[config.mk]
export PLATFORM = ihp-sg13g2
export DESIGN_NAME = button_debouncer
export DESIGN_NICKNAME = d
export VERILOG_FILES = /design/src/rtl/button_debouncer_pkg.sv /design/src/rtl/button_debouncer_channel.sv /design/src/rtl/button_debouncer.sv
export SDC_FILE = /design/constraint.sdc
export NUM_CORES = 1
export LEC_CHECK = 0
export ABC_AREA = 1
export BUFFER_PORTS_ARGS = -buffer_cell sg13g2_buf_4
export CORE_MARGIN = 20
export CORE_UTILIZATION = 55
export CTS_CLUSTER_DIAMETER = 60
export CTS_CLUSTER_SIZE = 7
export DETAILED_ROUTE_END_ITERATION = 10
export PLACE_DENSITY = 0.84
export SLEW_MARGIN = 0
export SYNTH_ARGS = -nofsm -noshare
export SYNTH_HDL_FRONTEND = slang
export SYNTH_SLANG_ARGS = --single-unit
[constraint.sdc]
create_clock -name clk -period 2 [get_ports clk]
set_input_delay 0.4 -clock clk [delete_from_list [all_inputs] [get_ports clk]]
set_output_delay 0.4 -clock clk [all_outputs]
set_load 0.01 [all_outputs]
[src/rtl/button_debouncer_pkg.sv]
// Shared definitions for the joystick line debouncer: line indices, idle levels,
// and helpers used by the top and the per-line channel.
package button_debouncer_pkg;

    // Number of resistor-ladder joystick lines.
    localparam int unsigned NUM_LINES = 4;

    // Bit positions of each joystick line within raw_in / db_out.
    localparam int unsigned CH_TWO_RES_Y = 0;
    localparam int unsigned CH_ONE_RES_Y = 1;
    localparam int unsigned CH_TWO_RES_X = 2;
    localparam int unsigned CH_ONE_RES_X = 3;

    // Released (idle) level of each line type.
    localparam logic IDLE_ONE_RES = 1'b1;
    localparam logic IDLE_TWO_RES = 1'b0;

    // Released level per line, assembled from the line map (evaluates to 4'b1010).
    localparam logic [NUM_LINES-1:0] IDLE_MASK_DEFAULT =
        (NUM_LINES'(IDLE_ONE_RES) << CH_ONE_RES_X) |
        (NUM_LINES'(IDLE_TWO_RES) << CH_TWO_RES_X) |
        (NUM_LINES'(IDLE_ONE_RES) << CH_ONE_RES_Y) |
        (NUM_LINES'(IDLE_TWO_RES) << CH_TWO_RES_Y);

    // Width of a qualification counter that must hold values 0..ticks.
    function automatic int unsigned cnt_width(input int unsigned ticks);
        return $clog2(ticks + 1);
    endfunction

endpackage

[src/rtl/button_debouncer_channel.sv]
// One debounce channel: synchroniser chain, tick-qualified stability counter,
// debounced level and one-cycle press/release pulses.
module button_debouncer_channel
    import button_debouncer_pkg::*;
#(
    parameter int unsigned SYNC_STAGES  = 2,
    parameter int unsigned STABLE_TICKS = 10,
    parameter logic        IDLE_LEVEL   = 1'b0
) (
    input  logic clk,
    input  logic rst_n,
    input  logic raw,
    input  logic tick,
    output logic db,
    output logic press_evt,
    output logic release_evt
);

    localparam int unsigned      CNT_W    = cnt_width(STABLE_TICKS);
    localparam logic [CNT_W-1:0] CNT_LAST = CNT_W'(STABLE_TICKS - 1);

    logic [SYNC_STAGES-1:0] sync_q;
    logic                   sync_level;
    logic [CNT_W-1:0]       cnt_q, cnt_d;
    logic                   db_q, db_d;
    logic                   press_q, press_d;
    logic                   release_q, release_d;

    // Plain shift chain; the oldest stage is the synchronised level.
    always_ff @(posedge clk) begin
        if (!rst_n) begin
            sync_q <= {SYNC_STAGES{IDLE_LEVEL}};
        end else begin
            sync_q <= {sync_q[SYNC_STAGES-2:0], raw};
        end
    end

    assign sync_level = sync_q[SYNC_STAGES-1];

    // Qualify a new level over consecutive mismatching ticks; any match restarts.
    always_comb begin
        cnt_d     = cnt_q;
        db_d      = db_q;
        press_d   = 1'b0;
        release_d = 1'b0;
        if (tick) begin
            if (sync_level == db_q) begin
                cnt_d = '0;
            end else if (cnt_q == CNT_LAST) begin
                cnt_d = '0;
                db_d  = sync_level;
                if (sync_level != IDLE_LEVEL) begin
                    press_d = 1'b1;
                end else begin
                    release_d = 1'b1;
                end
            end else begin
                cnt_d = cnt_q + CNT_W'(1);
            end
        end
    end

    // Counter, debounced level and event pulses; reset forces idle with no pulses.
    always_ff @(posedge clk) begin
        if (!rst_n) begin
            cnt_q     <= '0;
            db_q      <= IDLE_LEVEL;
            press_q   <= 1'b0;
            release_q <= 1'b0;
        end else begin
            cnt_q     <= cnt_d;
            db_q      <= db_d;
            press_q   <= press_d;
            release_q <= release_d;
        end
    end

    assign db          = db_q;
    assign press_evt   = press_q;
    assign release_evt = release_q;

endmodule

[src/rtl/button_debouncer.sv]
// Joystick line conditioner: shared sample-tick prescaler feeding one debounce
// channel per raw line. Outputs keep raw polarity; pressed is relative to idle.
module button_debouncer
    import button_debouncer_pkg::*;
#(
    parameter int unsigned     N_CH         = NUM_LINES,
    parameter int unsigned     SYNC_STAGES  = 2,
    parameter int unsigned     TICK_DIV     = 50000,
    parameter int unsigned     STABLE_TICKS = 10,
    parameter logic [N_CH-1:0] IDLE_MASK    = N_CH'(IDLE_MASK_DEFAULT)
) (
    input  logic            clk,
    input  logic            rst_n,
    input  logic [N_CH-1:0] raw_in,
    output logic [N_CH-1:0] db_out,
    output logic [N_CH-1:0] pressed,
    output logic [N_CH-1:0] press_evt,
    output logic [N_CH-1:0] release_evt,
    output logic            tick
);

    localparam int unsigned     PRE_W    = $clog2(TICK_DIV);
    localparam logic [PRE_W-1:0] PRE_LAST = PRE_W'(TICK_DIV - 1);

    logic [PRE_W-1:0] pre_q, pre_d;
    logic             tick_q, tick_d;

    // Prescaler wraps at TICK_DIV-1; the strobe is registered off the wrap.
    always_comb begin
        pre_d  = pre_q + PRE_W'(1);
        tick_d = 1'b0;
        if (pre_q == PRE_LAST) begin
            pre_d  = '0;
            tick_d = 1'b1;
        end
    end

    // Prescaler and tick strobe registers.
    always_ff @(posedge clk) begin
        if (!rst_n) begin
            pre_q  <= '0;
            tick_q <= 1'b0;
        end else begin
            pre_q  <= pre_d;
            tick_q <= tick_d;
        end
    end

    assign tick = tick_q;

    for (genvar i = 0; i < int'(N_CH); i++) begin : g_ch
        button_debouncer_channel #(
            .SYNC_STAGES  (SYNC_STAGES),
            .STABLE_TICKS (STABLE_TICKS),
            .IDLE_LEVEL   (IDLE_MASK[i])
        ) u_channel (
            .clk         (clk),
            .rst_n       (rst_n),
            .raw         (raw_in[i]),
            .tick        (tick_q),
            .db          (db_out[i]),
            .press_evt   (press_evt[i]),
            .release_evt (release_evt[i])
        );
    end

    assign pressed = db_out ^ IDLE_MASK;

endmodule

==> flow_metrics.env, run 1 <==
export IMPL_grt_util_all_layers=0.0532
export IMPL_grt_max_degree=9
export IMPL_setup_viol=0
export IMPL_critPathKind="reg -> reg"
export IMPL_r2r_start="pre_q[0]$_SDFF_PP0_"
export IMPL_hold_depth=1
export IMPL_power_density_nw_per_um2=369
export IMPL_io_pins=23
export IMPL_die_h_um=128
export IMPL_antenna_left=0
export IMPL_ys_seq_area_frac=0.608
export IMPL_cts_path_max_buffers=2
export IMPL_multi_input_area_um2=1350
export IMPL_rows=22
export IMPL_vias=1648
export IMPL_tightestPinTransition_ns=0.251
export IMPL_min_to="g_ch[3].u_channel.sync_q[1]$_SDFF_PN1_"
export IMPL_hold_path_class="reg -> reg"
export IMPL_required_ns=2.11
export IMPL_grt_pass1_wl_um=9530
export IMPL_ys_seq_elements=53
export IMPL_drt_vias_per_instance=5.04
export IMPL_first_iter_violations=44
export IMPL_slew_headroom=0.900
export IMPL_worstHoldStart="g_ch[3].u_channel.sync_q[0]$_SDFF_PN1_"
export IMPL_post_route_min_period_ns=1.51
export IMPL_gr_total_overflow=0
export IMPL_area_delta_synth_final_pct=17.6
export IMPL_core_um2=7300
export IMPL_drive_above_1_share=0.116
export IMPL_clk_pin_slew_ns=0.05
export IMPL_numCtsBuffers=9
export IMPL_endpoint_kind="flip-flop"
export IMPL_tns_ns=0
export IMPL_mostFrequentLayoutCells="dfrbpq_1, tiehi, nor2_1, inv_1, buf_4"
export IMPL_syn_area_um2=4270
export IMPL_die_area_um2=16400
export IMPL_clkSinkCount=53
export IMPL_cts_resized=0
export IMPL_skew_ns=0.00480
export IMPL_r2r_cells=9
export IMPL_period_share=0.755
export IMPL_dp_slack_ns=0.519
export IMPL_power_leakage_nw=168
export IMPL_grt_pass1_vias=1688
export IMPL_fanout_violations=0
export IMPL_synth_largest_area_cell="dfrbpq_1"
export IMPL_run_status="finished clean"
export IMPL_critPathLaunchType="flip-flop"
export IMPL_rsz0062_at_grt="false"
export IMPL_tapCellCount=0
export IMPL_finalHoldViolations=0
export IMPL_yosysTopAreaCellShare=0.608
export IMPL_syn_area_per_cell_um2=16.8
export IMPL_peakVddDrop_uv=3530
export IMPL_power_w=0.00185
export IMPL_arrival_ns=1.62
export IMPL_setup_slack_ns=0.491
export IMPL_antenna_found_initial=0
export IMPL_hpwl_um=4570
export IMPL_clock_latency_ns=0.23
export IMPL_slew_viol_final=0
export IMPL_wl_um=5660
export IMPL_wl_per_cell_um=17.3
export IMPL_num_antenna_cells=0
export IMPL_gp_congestion=0.486
export IMPL_clock_fmax_mhz=662
export IMPL_synth_area_leaders="dfrbpq_1, nor2_1, nor3_1"
export IMPL_portBuffers=22
export IMPL_path_max_fanout=4
export IMPL_initial_core_util=0.584
export IMPL_synth_distinct_cells=24
export IMPL_yosys_warnings=1
export IMPL_drv_cap=0
export IMPL_root_buffer="buf_4"
export IMPL_cts_tree="done"
export IMPL_postCtsSetupBuffers=0
export IMPL_timing_rr_end="pre_q[15]$_SDFF_PP0_"
export IMPL_final_util=0.687
export IMPL_synthCells=254
export IMPL_r2r_slack_ns=0.49
export IMPL_h_tree_depth=3
export IMPL_die_width_um=128
export IMPL_fillers=338
export IMPL_regArea_um2=2600
export IMPL_critPathLaunch="pre_q[0]$_SDFF_PP0_"
export IMPL_first_pass_iters=4
export IMPL_ctsHoldBuffers=0
export IMPL_drc=0
export IMPL_final_nets=332
-- power breakdown --
group | internal, W | switching [W]
Combinational | 0.0000131 | 0.0000284
Sequential | 0.00143 | 0.00000416
Clock | 0.000170 | 0.000209
-- stage by stage --
step | std cells | hold slack [ns] | instance area (um^2)
after detailed placement | 315 | 0.258 | 4870
after CTS | 327 | 0.270 | 5020
final | 327 | 0.267 | 5020
after global placement | 315 | 0.248 | 4870
after floorplan | 306 | 0.241 | 4640
after global routing | 327 | 0.288 | 5020
-- cell families (layout without fill, tap and decap cells) --
kind of cell,Yosys count,count (layout),share of synthesized area
AOI/OAI and AO/OA,14,14,0.0306
xor gates and xnor gates,11,11,0.0374
buffers and inverters,52,73,0.0740
DFF,53,53,0.608
other,1,53,0.00170
and+or+nand+nor,123,123,0.248
-- critical path: stages, from the launching register on --
cell and delay (ns):
dfrbpq_1 0.21, nand2_2 0.08, nor3_2 0.15, nand4_1 0.22, nor3_2 0.16, nand3_1 0.17, nor3_2 0.17, nand2_2 0.09
nand2b_2 0.04, nor2b_2 0.09
-- layer usage --
layer,global-route usage,wire length (um),part of all wire
Metal2,0.137,3110,0.55
Metal3,0.0806,2390,0.42
Metal4,0.00262,155,0.027
Metal5,0,0,0
-- worst max-delay path by stage --
stage	endpoint	slack [ns]	depth (start not counted)
floorplan	pre_q[15]$_SDFF_PP0_	0.75	9
finish	pre_q[15]$_SDFF_PP0_	0.49	9
global route	pre_q[15]$_SDFF_PP0_	0.32	9
global placement	pre_q[15]$_SDFF_PP0_	0.65	9
CTS	pre_q[15]$_SDFF_PP0_	0.50	9
detailed placement	pre_q[15]$_SDFF_PP0_	0.52	9
-- Yosys cell counts --
master	instances
nand4_1	4
tiehi	1
nand2_1	19
xnor2_1	5
o21ai_1	8
buf_1	18
a21oi_1	5
and2_1	4
nor2b_1	6
nand2b_2	1
or3_1	1
dfrbpq_1	53
nor4_1	3
nor2b_2	1
nor3_1	22
inv_1	34
nor2_1	41
or2_1	2
nand3_1	10
nor3_2	3
xor2_1	6
nand2b_1	4
nand2_2	2
a21o_1	1
-- flip-flops by register name (all words and copies together), names as in the netlist --
register,count
g_ch.u_channel.cnt_q,16
pre_q,16
g_ch.u_channel.sync_q,8
g_ch.u_channel.db,4
g_ch.u_channel.press_evt,4
g_ch.u_channel.release_evt,4
tick,1
-- cell type report --
| cell class | instances | area share |
|---|---|---|
| clock buffer | 9 | 0.0260 |
| clock inverter | 3 | 0.00325 |
| inverter | 34 | 0.0369 |
| multi-input combinational | 148 | 0.269 |
| sequential | 53 | 0.518 |
| tie | 53 | 0.0767 |
| timing repair buffer | 27 | 0.0709 |
Power figures use the tool's default switching activity.
==> run 2: changes to the inputs <==
--- a/config.mk
+++ b/config.mk
@@ -5,14 +5,14 @@
 export SDC_FILE = /design/constraint.sdc
 export NUM_CORES = 1
 export LEC_CHECK = 0
-export ABC_AREA = 1
+export ABC_AREA = 0
 export BUFFER_PORTS_ARGS = -buffer_cell sg13g2_buf_4
 export CORE_MARGIN = 20
 export CORE_UTILIZATION = 55
 export CTS_CLUSTER_DIAMETER = 60
 export CTS_CLUSTER_SIZE = 7
 export DETAILED_ROUTE_END_ITERATION = 10
-export PLACE_DENSITY = 0.84
+export PLACE_DENSITY = 0.83
 export SLEW_MARGIN = 0
 export SYNTH_ARGS = -nofsm -noshare
 export SYNTH_HDL_FRONTEND = slang
==> constraint.sdc (replaced) <==
create_clock -name clk -period 1.6 [get_ports clk]
set_input_delay 0.32 -clock clk [delete_from_list [all_inputs] [get_ports clk]]
set_output_delay 0.32 -clock clk [all_outputs]
set_load 0.01 [all_outputs]
==> flow_metrics.env, run 2 <==
export IMPL_core_um2=7850
export IMPL_cts_resized=0
export IMPL_die_area_um2=17100
export IMPL_gr_total_overflow=0
export IMPL_root_buffer="buf_4"
export IMPL_worstHoldStart="raw_in[2]"
export IMPL_slew_viol_final=0
export IMPL_run_status="finished clean"
export IMPL_portBuffers=22
export IMPL_syn_area_per_cell_um2=17.3
export IMPL_die_width_um=131
export IMPL_clkSinkCount=53
export IMPL_finalHoldViolations=0
export IMPL_power_density_nw_per_um2=440
export IMPL_drive_above_1_share=0.128
export IMPL_clk_pin_slew_ns=0.05
export IMPL_skew_ns=0.00416
export IMPL_min_to="g_ch[2].u_channel.sync_q[0]$_SDFF_PN0_"
export IMPL_ys_seq_area_frac=0.573
export IMPL_numCtsBuffers=9
export IMPL_initial_core_util=0.578
export IMPL_grt_pass1_vias=1721
export IMPL_h_tree_depth=3
export IMPL_ys_flop_type="dfrbpq_1"
export IMPL_hold_path_class="in -> reg"
export IMPL_slew_headroom=0.872
export IMPL_grt_max_degree=9
export IMPL_final_nets=342
export IMPL_wl_per_cell_um=17.0
export IMPL_tapCellCount=0
export IMPL_syn_area_um2=4530
export IMPL_dp_slack_ns=0.426
export IMPL_peakVddDrop_uv=2680
export IMPL_power_leakage_nw=185
export IMPL_post_route_min_period_ns=1.18
export IMPL_postCtsSetupBuffers=0
export IMPL_drc=0
export IMPL_first_pass_iters=4
export IMPL_multi_input_area_um2=1680
export IMPL_antenna_found_initial=0
export IMPL_critPathLaunchType="flip-flop"
export IMPL_clock_fmax_mhz=846
export IMPL_clock_latency_ns=0.23
export IMPL_ys_seq_elements=53
export IMPL_yosysMostFrequentCell="dfrbpq_1"
export IMPL_fanout_violations=0
export IMPL_path_max_fanout=7
export IMPL_rows=23
export IMPL_hold_depth=2
export IMPL_first_iter_violations=80
export IMPL_stdcell_count=337
export IMPL_drt_vias_per_instance=5.12
export IMPL_tightestPinTransition_ns=0.321
export IMPL_hpwl_um=4480
export IMPL_yosysTopAreaCellShare=0.573
export IMPL_critPathKind="reg -> reg"
export IMPL_synth_largest_area_cell="dfrbpq_1"
export IMPL_gp_congestion=0.506
export IMPL_cts_tree="done"
export IMPL_period_share=0.739
export IMPL_endpoint_kind="flip-flop"
export IMPL_vias=1724
export IMPL_dp_cells=325
export IMPL_setup_slack_ns=0.417
export IMPL_required_ns=1.71
export IMPL_grt_pass1_wl_um=9810
export IMPL_drv_cap=0
export IMPL_setup_viol=0
export IMPL_r2r_start="tick$_SDFF_PN0_"
export IMPL_tns_ns=0
export IMPL_io_pins=23
export IMPL_r2r_slack_ns=0.42
export IMPL_regArea_um2=2600
export IMPL_synth_distinct_cells=26
export IMPL_timing_rr_end="g_ch[1].u_channel.db$_SDFFE_PN1P_"
export IMPL_antenna_left=0
export IMPL_mostFrequentLayoutCells="dfrbpq_1, tiehi, nor2_1, buf_4, xnor2_1"
export IMPL_synthCells=262
export IMPL_grt_util_all_layers=0.0505
export IMPL_yosys_warnings=1
export IMPL_rsz0062_at_grt="false"
export IMPL_r2r_cells=5
export IMPL_num_antenna_cells=0
export IMPL_ctsHoldBuffers=0
export IMPL_synth_area_leaders="dfrbpq_1, xnor2_1, nor2_1"
export IMPL_wl_um=5720
export IMPL_area_delta_synth_final_pct=16.4
export IMPL_synth_common_cells="dfrbpq_1, nor2_1, xnor2_1, nand2_1, buf_1"
export IMPL_fillers=381
export IMPL_reg_top3="g_ch.u_channel.cnt_q x16, pre_q x16, g_ch.u_channel.sync_q x8"
export IMPL_die_h_um=131
export IMPL_arrival_ns=1.29
export IMPL_cts_path_max_buffers=2
[run 2: cell types whose count changed in the layout (fill, tap and decap cells not counted), sizes merged, moves of 4 or more]
cell,before,now
inv,37,18
xnor2,5,21
nor3,25,14
nand2b,5,14
nor4,3,8
a21oi,5,9
and2,4,8
buf,36,40
xor2,6,2
[run 2: stage by stage]
stage                      util  hold slack (ns)  power (W)  cell area (um^2)
after floorplan               -            0.249    0.00185              4910
after global routing      0.673            0.216    0.00239              5280
after CTS                 0.673            0.226    0.00234              5280
after global placement    0.654            0.252    0.00186              5130
final                     0.673            0.239    0.00232              5280
after detailed placement  0.654            0.260    0.00186              5130
[run 2: final cells by class]
cell class | instances | area share
clock inverters | 3 | 0.00309
multi-input cells | 173 | 0.318
tie cells | 53 | 0.0729
repair buffers | 31 | 0.0736
inverters | 15 | 0.0155
clock buffers | 9 | 0.0248
flip-flops and latches | 53 | 0.492
[run 2: worst max-delay path, cell delays in order (launching register included)]
cell and delay, ns:
dfrbpq_1 0.25, buf_1 0.19, nand2_1 0.18, nor4_1 0.22, nand2b_1 0.13, nand3_1 0.08
[run 2: where the power goes]
| group | total, W | switching (W) | internal [W] |
|---|---|---|---|
| sequential | 0.00179 | 0.00000635 | 0.00178 |
| combinational | 0.0000501 | 0.0000329 | 0.0000172 |
| clock | 0.000478 | 0.000265 | 0.000213 |
| total | 0.00232 | 0.000304 | 0.00201 |
[run 2: cell families (layout without fill, tap and decap cells)]
logic type      after synthesis  in the layout  synth area share
flops                        53             53             0.573
simple gates                127            127             0.245
buf+inv                      35             58            0.0556
other cells                   1             53           0.00160
compound gates               21             21            0.0432
mux                           2              2           0.00800
xor+xnor                     23             23            0.0736
[run 2: per-layer routing]
| metal | wire length, um | up-vias | global-route usage |
|---|---|---|---|
| Metal1 | - | 984 | - |
| Metal2 | 3150 | 715 | 0.136 |
| Metal3 | 2410 | 25 | 0.0744 |
| Metal4 | 160 | 0 | 0 |
| Metal5 | 0 | - | 0 |
[run 2: worst max path at each step]
stage / from / endpoint / slack (ns)
2_1_floorplan: pre_q[1]$_SDFF_PP0_ / pre_q[11]$_SDFF_PP0_ / 0.59
3_3_place_gp: tick$_SDFF_PN0_ / g_ch[1].u_channel.db$_SDFFE_PN1P_ / 0.45
3_5_place_dp: tick$_SDFF_PN0_ / g_ch[1].u_channel.db$_SDFFE_PN1P_ / 0.43
4_1_cts: tick$_SDFF_PN0_ / g_ch[1].u_channel.db$_SDFFE_PN1P_ / 0.40
5_1_grt: tick$_SDFF_PN0_ / g_ch[1].u_channel.db$_SDFFE_PN1P_ / 0.22
6_report: tick$_SDFF_PN0_ / g_ch[1].u_channel.db$_SDFFE_PN1P_ / 0.42
==> run 3: changes to the inputs <==
==> constraint.sdc (replaced) <==
create_clock -name clk -period 1.2 [get_ports clk]
set_input_delay 0.24 -clock clk [delete_from_list [all_inputs] [get_ports clk]]
set_output_delay 0.24 -clock clk [all_outputs]
set_load 0.01 [all_outputs]
==> flow_metrics.env, run 3 (same netlist as run 2, synthesis figures left out) <==
export IMPL_run_status="finished clean"
export IMPL_io_pins=23
export IMPL_gr_total_overflow=0
export IMPL_root_buffer="buf_4"
export IMPL_drive_above_1_share=0.129
export IMPL_route_layer_metal2_wl_um=3400
export IMPL_final_util=0.678
export IMPL_cp_slowest_stage_delay_ns=0.23
export IMPL_fanout_violations=0
export IMPL_core_um2=7850
export IMPL_drv_cap=0
export IMPL_critPathBufInv=2
export IMPL_peakVddDrop_uv=6310
export IMPL_numCtsBuffers=9
export IMPL_wl_um=5940
export IMPL_hold_path_class="in -> reg"
export IMPL_slew_headroom=0.845
export IMPL_dp_slack_ns=0.127
export IMPL_num_antenna_cells=0
export IMPL_endpoint_kind="flip-flop"
export IMPL_initial_core_util=0.578
export IMPL_skew_ns=0.00499
export IMPL_cp_slowest_cell="dfrbpq_1"
export IMPL_stdcell_count=341
export IMPL_arrival_ns=1.21
export IMPL_cp_cell_sequence="nand4_1 -> buf_1 -> buf_1 -> nor3_1 -> xnor2_1 -> nor2_2"
export IMPL_hold_depth=2
export IMPL_power_density_nw_per_um2=583
export IMPL_post_route_min_period_ns=1.08
export IMPL_timing_rr_end="pre_q[12]$_SDFF_PP0_"
export IMPL_critPathKind="reg -> reg"
export IMPL_crit_family="buffers and inverters"
export IMPL_clock_fmax_mhz=926
export IMPL_setup_slack_ns=0.120
export IMPL_area_delta_synth_final_pct=17.2
export IMPL_mostFrequentLayoutCells="dfrbpq_1, tiehi, nor2_1, buf_4, xnor2_1"
export IMPL_min_to="g_ch[0].u_channel.sync_q[0]$_SDFF_PN0_"
export IMPL_antenna_left=0
export IMPL_die_h_um=131
export IMPL_wl_metal4_um=161
export IMPL_rows=23
export IMPL_grt_pass1_vias=1753
export IMPL_r2r_cells=6
export IMPL_power_w=0.00310
export IMPL_h_tree_depth=3
export IMPL_vias=1731
export IMPL_wl_metal3_um=2380
export IMPL_tns_ns=0
export IMPL_hpwl_um=4600
export IMPL_drt_vias_per_instance=5.08
export IMPL_period_share=0.900
export IMPL_final_nets=346
export IMPL_portBuffers=22
export IMPL_setup_viol=0
export IMPL_first_pass_iters=4
export IMPL_gp_congestion=0.505
export IMPL_worst_path_most_repeated_cell="buf_1"
export IMPL_first_iter_violations=109
export IMPL_wl_per_cell_um=17.4
export IMPL_die_width_um=131
export IMPL_drc=0
export IMPL_grt_util_all_layers=0.0511
export IMPL_clk_pin_slew_ns=0.05
export IMPL_required_ns=1.33
export IMPL_dp_cells=329
export IMPL_antenna_found_initial=0
export IMPL_cts_path_max_buffers=2
export IMPL_die_area_um2=17100
export IMPL_clock_latency_ns=0.24
export IMPL_tapCellCount=0
export IMPL_tightestPinTransition_ns=0.389
export IMPL_r2r_slack_ns=0.12
export IMPL_rsz0062_at_grt="false"
export IMPL_clkSinkCount=53
export IMPL_critPathLaunchType="flip-flop"
export IMPL_finalHoldViolations=0
export IMPL_cts_tree="done"
export IMPL_path_max_fanout=7
export IMPL_r2r_start="pre_q[0]$_SDFF_PP0_"
export IMPL_power_leakage_nw=184
export IMPL_worstHoldStart="raw_in[0]"
export IMPL_grt_max_degree=9
export IMPL_grt_pass1_wl_um=9960
export IMPL_postCtsSetupBuffers=0
export IMPL_slew_viol_final=0
export IMPL_reg_top3="g_ch.u_channel.cnt_q x16, pre_q x16, g_ch.u_channel.sync_q x8"
==> run 3: cell types whose count changed in the layout (fill, tap and decap cells not counted), sizes merged <==
cell | previous run | this run
buf | 40 | 44
==> run 3: final cells by class <==
class | instances | area (um^2)
flip-flops and latches | 53 | 2600
fillers | 384 | 2530
multi-input cells | 173 | 1690
repair buffers | 35 | 417
tie cells | 53 | 385
clock buffers | 9 | 131
inverters | 15 | 81.6
clock inverters | 3 | 16.3
==> run 3: stage by stage <==
stage,hold WS [ns],cell area (um^2)
floorplan,0.249,4910
global placement,0.253,5160
detailed placement,0.263,5160
CTS,0.143,5310
global route,0.128,5320
finish,0.150,5320
==> run 3: report_power, final <==
group / total [W] / internal (W) / switching, W
Clock: 0.000642 / 0.000284 / 0.000358
Combinational: 0.0000683 / 0.0000239 / 0.0000444
Sequential: 0.00239 / 0.00238 / 0.00000836
Total: 0.00310 / 0.00269 / 0.000411
==> run 3: how the worst max path moves through the flow <==
stage | start | cells past startpoint | slack [ns] | end
after CTS | tick$_SDFF_PN0_ | 5 | 0.05 | g_ch[0].u_channel.db$_SDFFE_PN0P_
after detailed placement | tick$_SDFF_PN0_ | 5 | 0.13 | g_ch[0].u_channel.release_evt$_SDFF_PP0_
after global placement | tick$_SDFF_PN0_ | 5 | 0.14 | g_ch[0].u_channel.db$_SDFFE_PN0P_
after floorplan | pre_q[1]$_SDFF_PP0_ | 5 | 0.19 | pre_q[11]$_SDFF_PP0_
final | pre_q[0]$_SDFF_PP0_ | 6 | 0.12 | pre_q[12]$_SDFF_PP0_
after global routing | tick$_SDFF_PN0_ | 4 | 0.002 | g_ch[3].u_channel.press_evt$_SDFF_PP0_
==> run 3: layer usage <==
| metal | track usage | share of wire |
|---|---|---|
| Metal2 | 0.143 | 0.57 |
| Metal3 | 0.0709 | 0.40 |
| Metal5 | 0 | 0 |
| Metal4 | 0 | 0.027 |
==> run 3: repair_timing <==
item,4_1_cts,5_1_grt
setup endpoints to repair,0,3
gates resized for setup,0,1
hold buffers,0,0
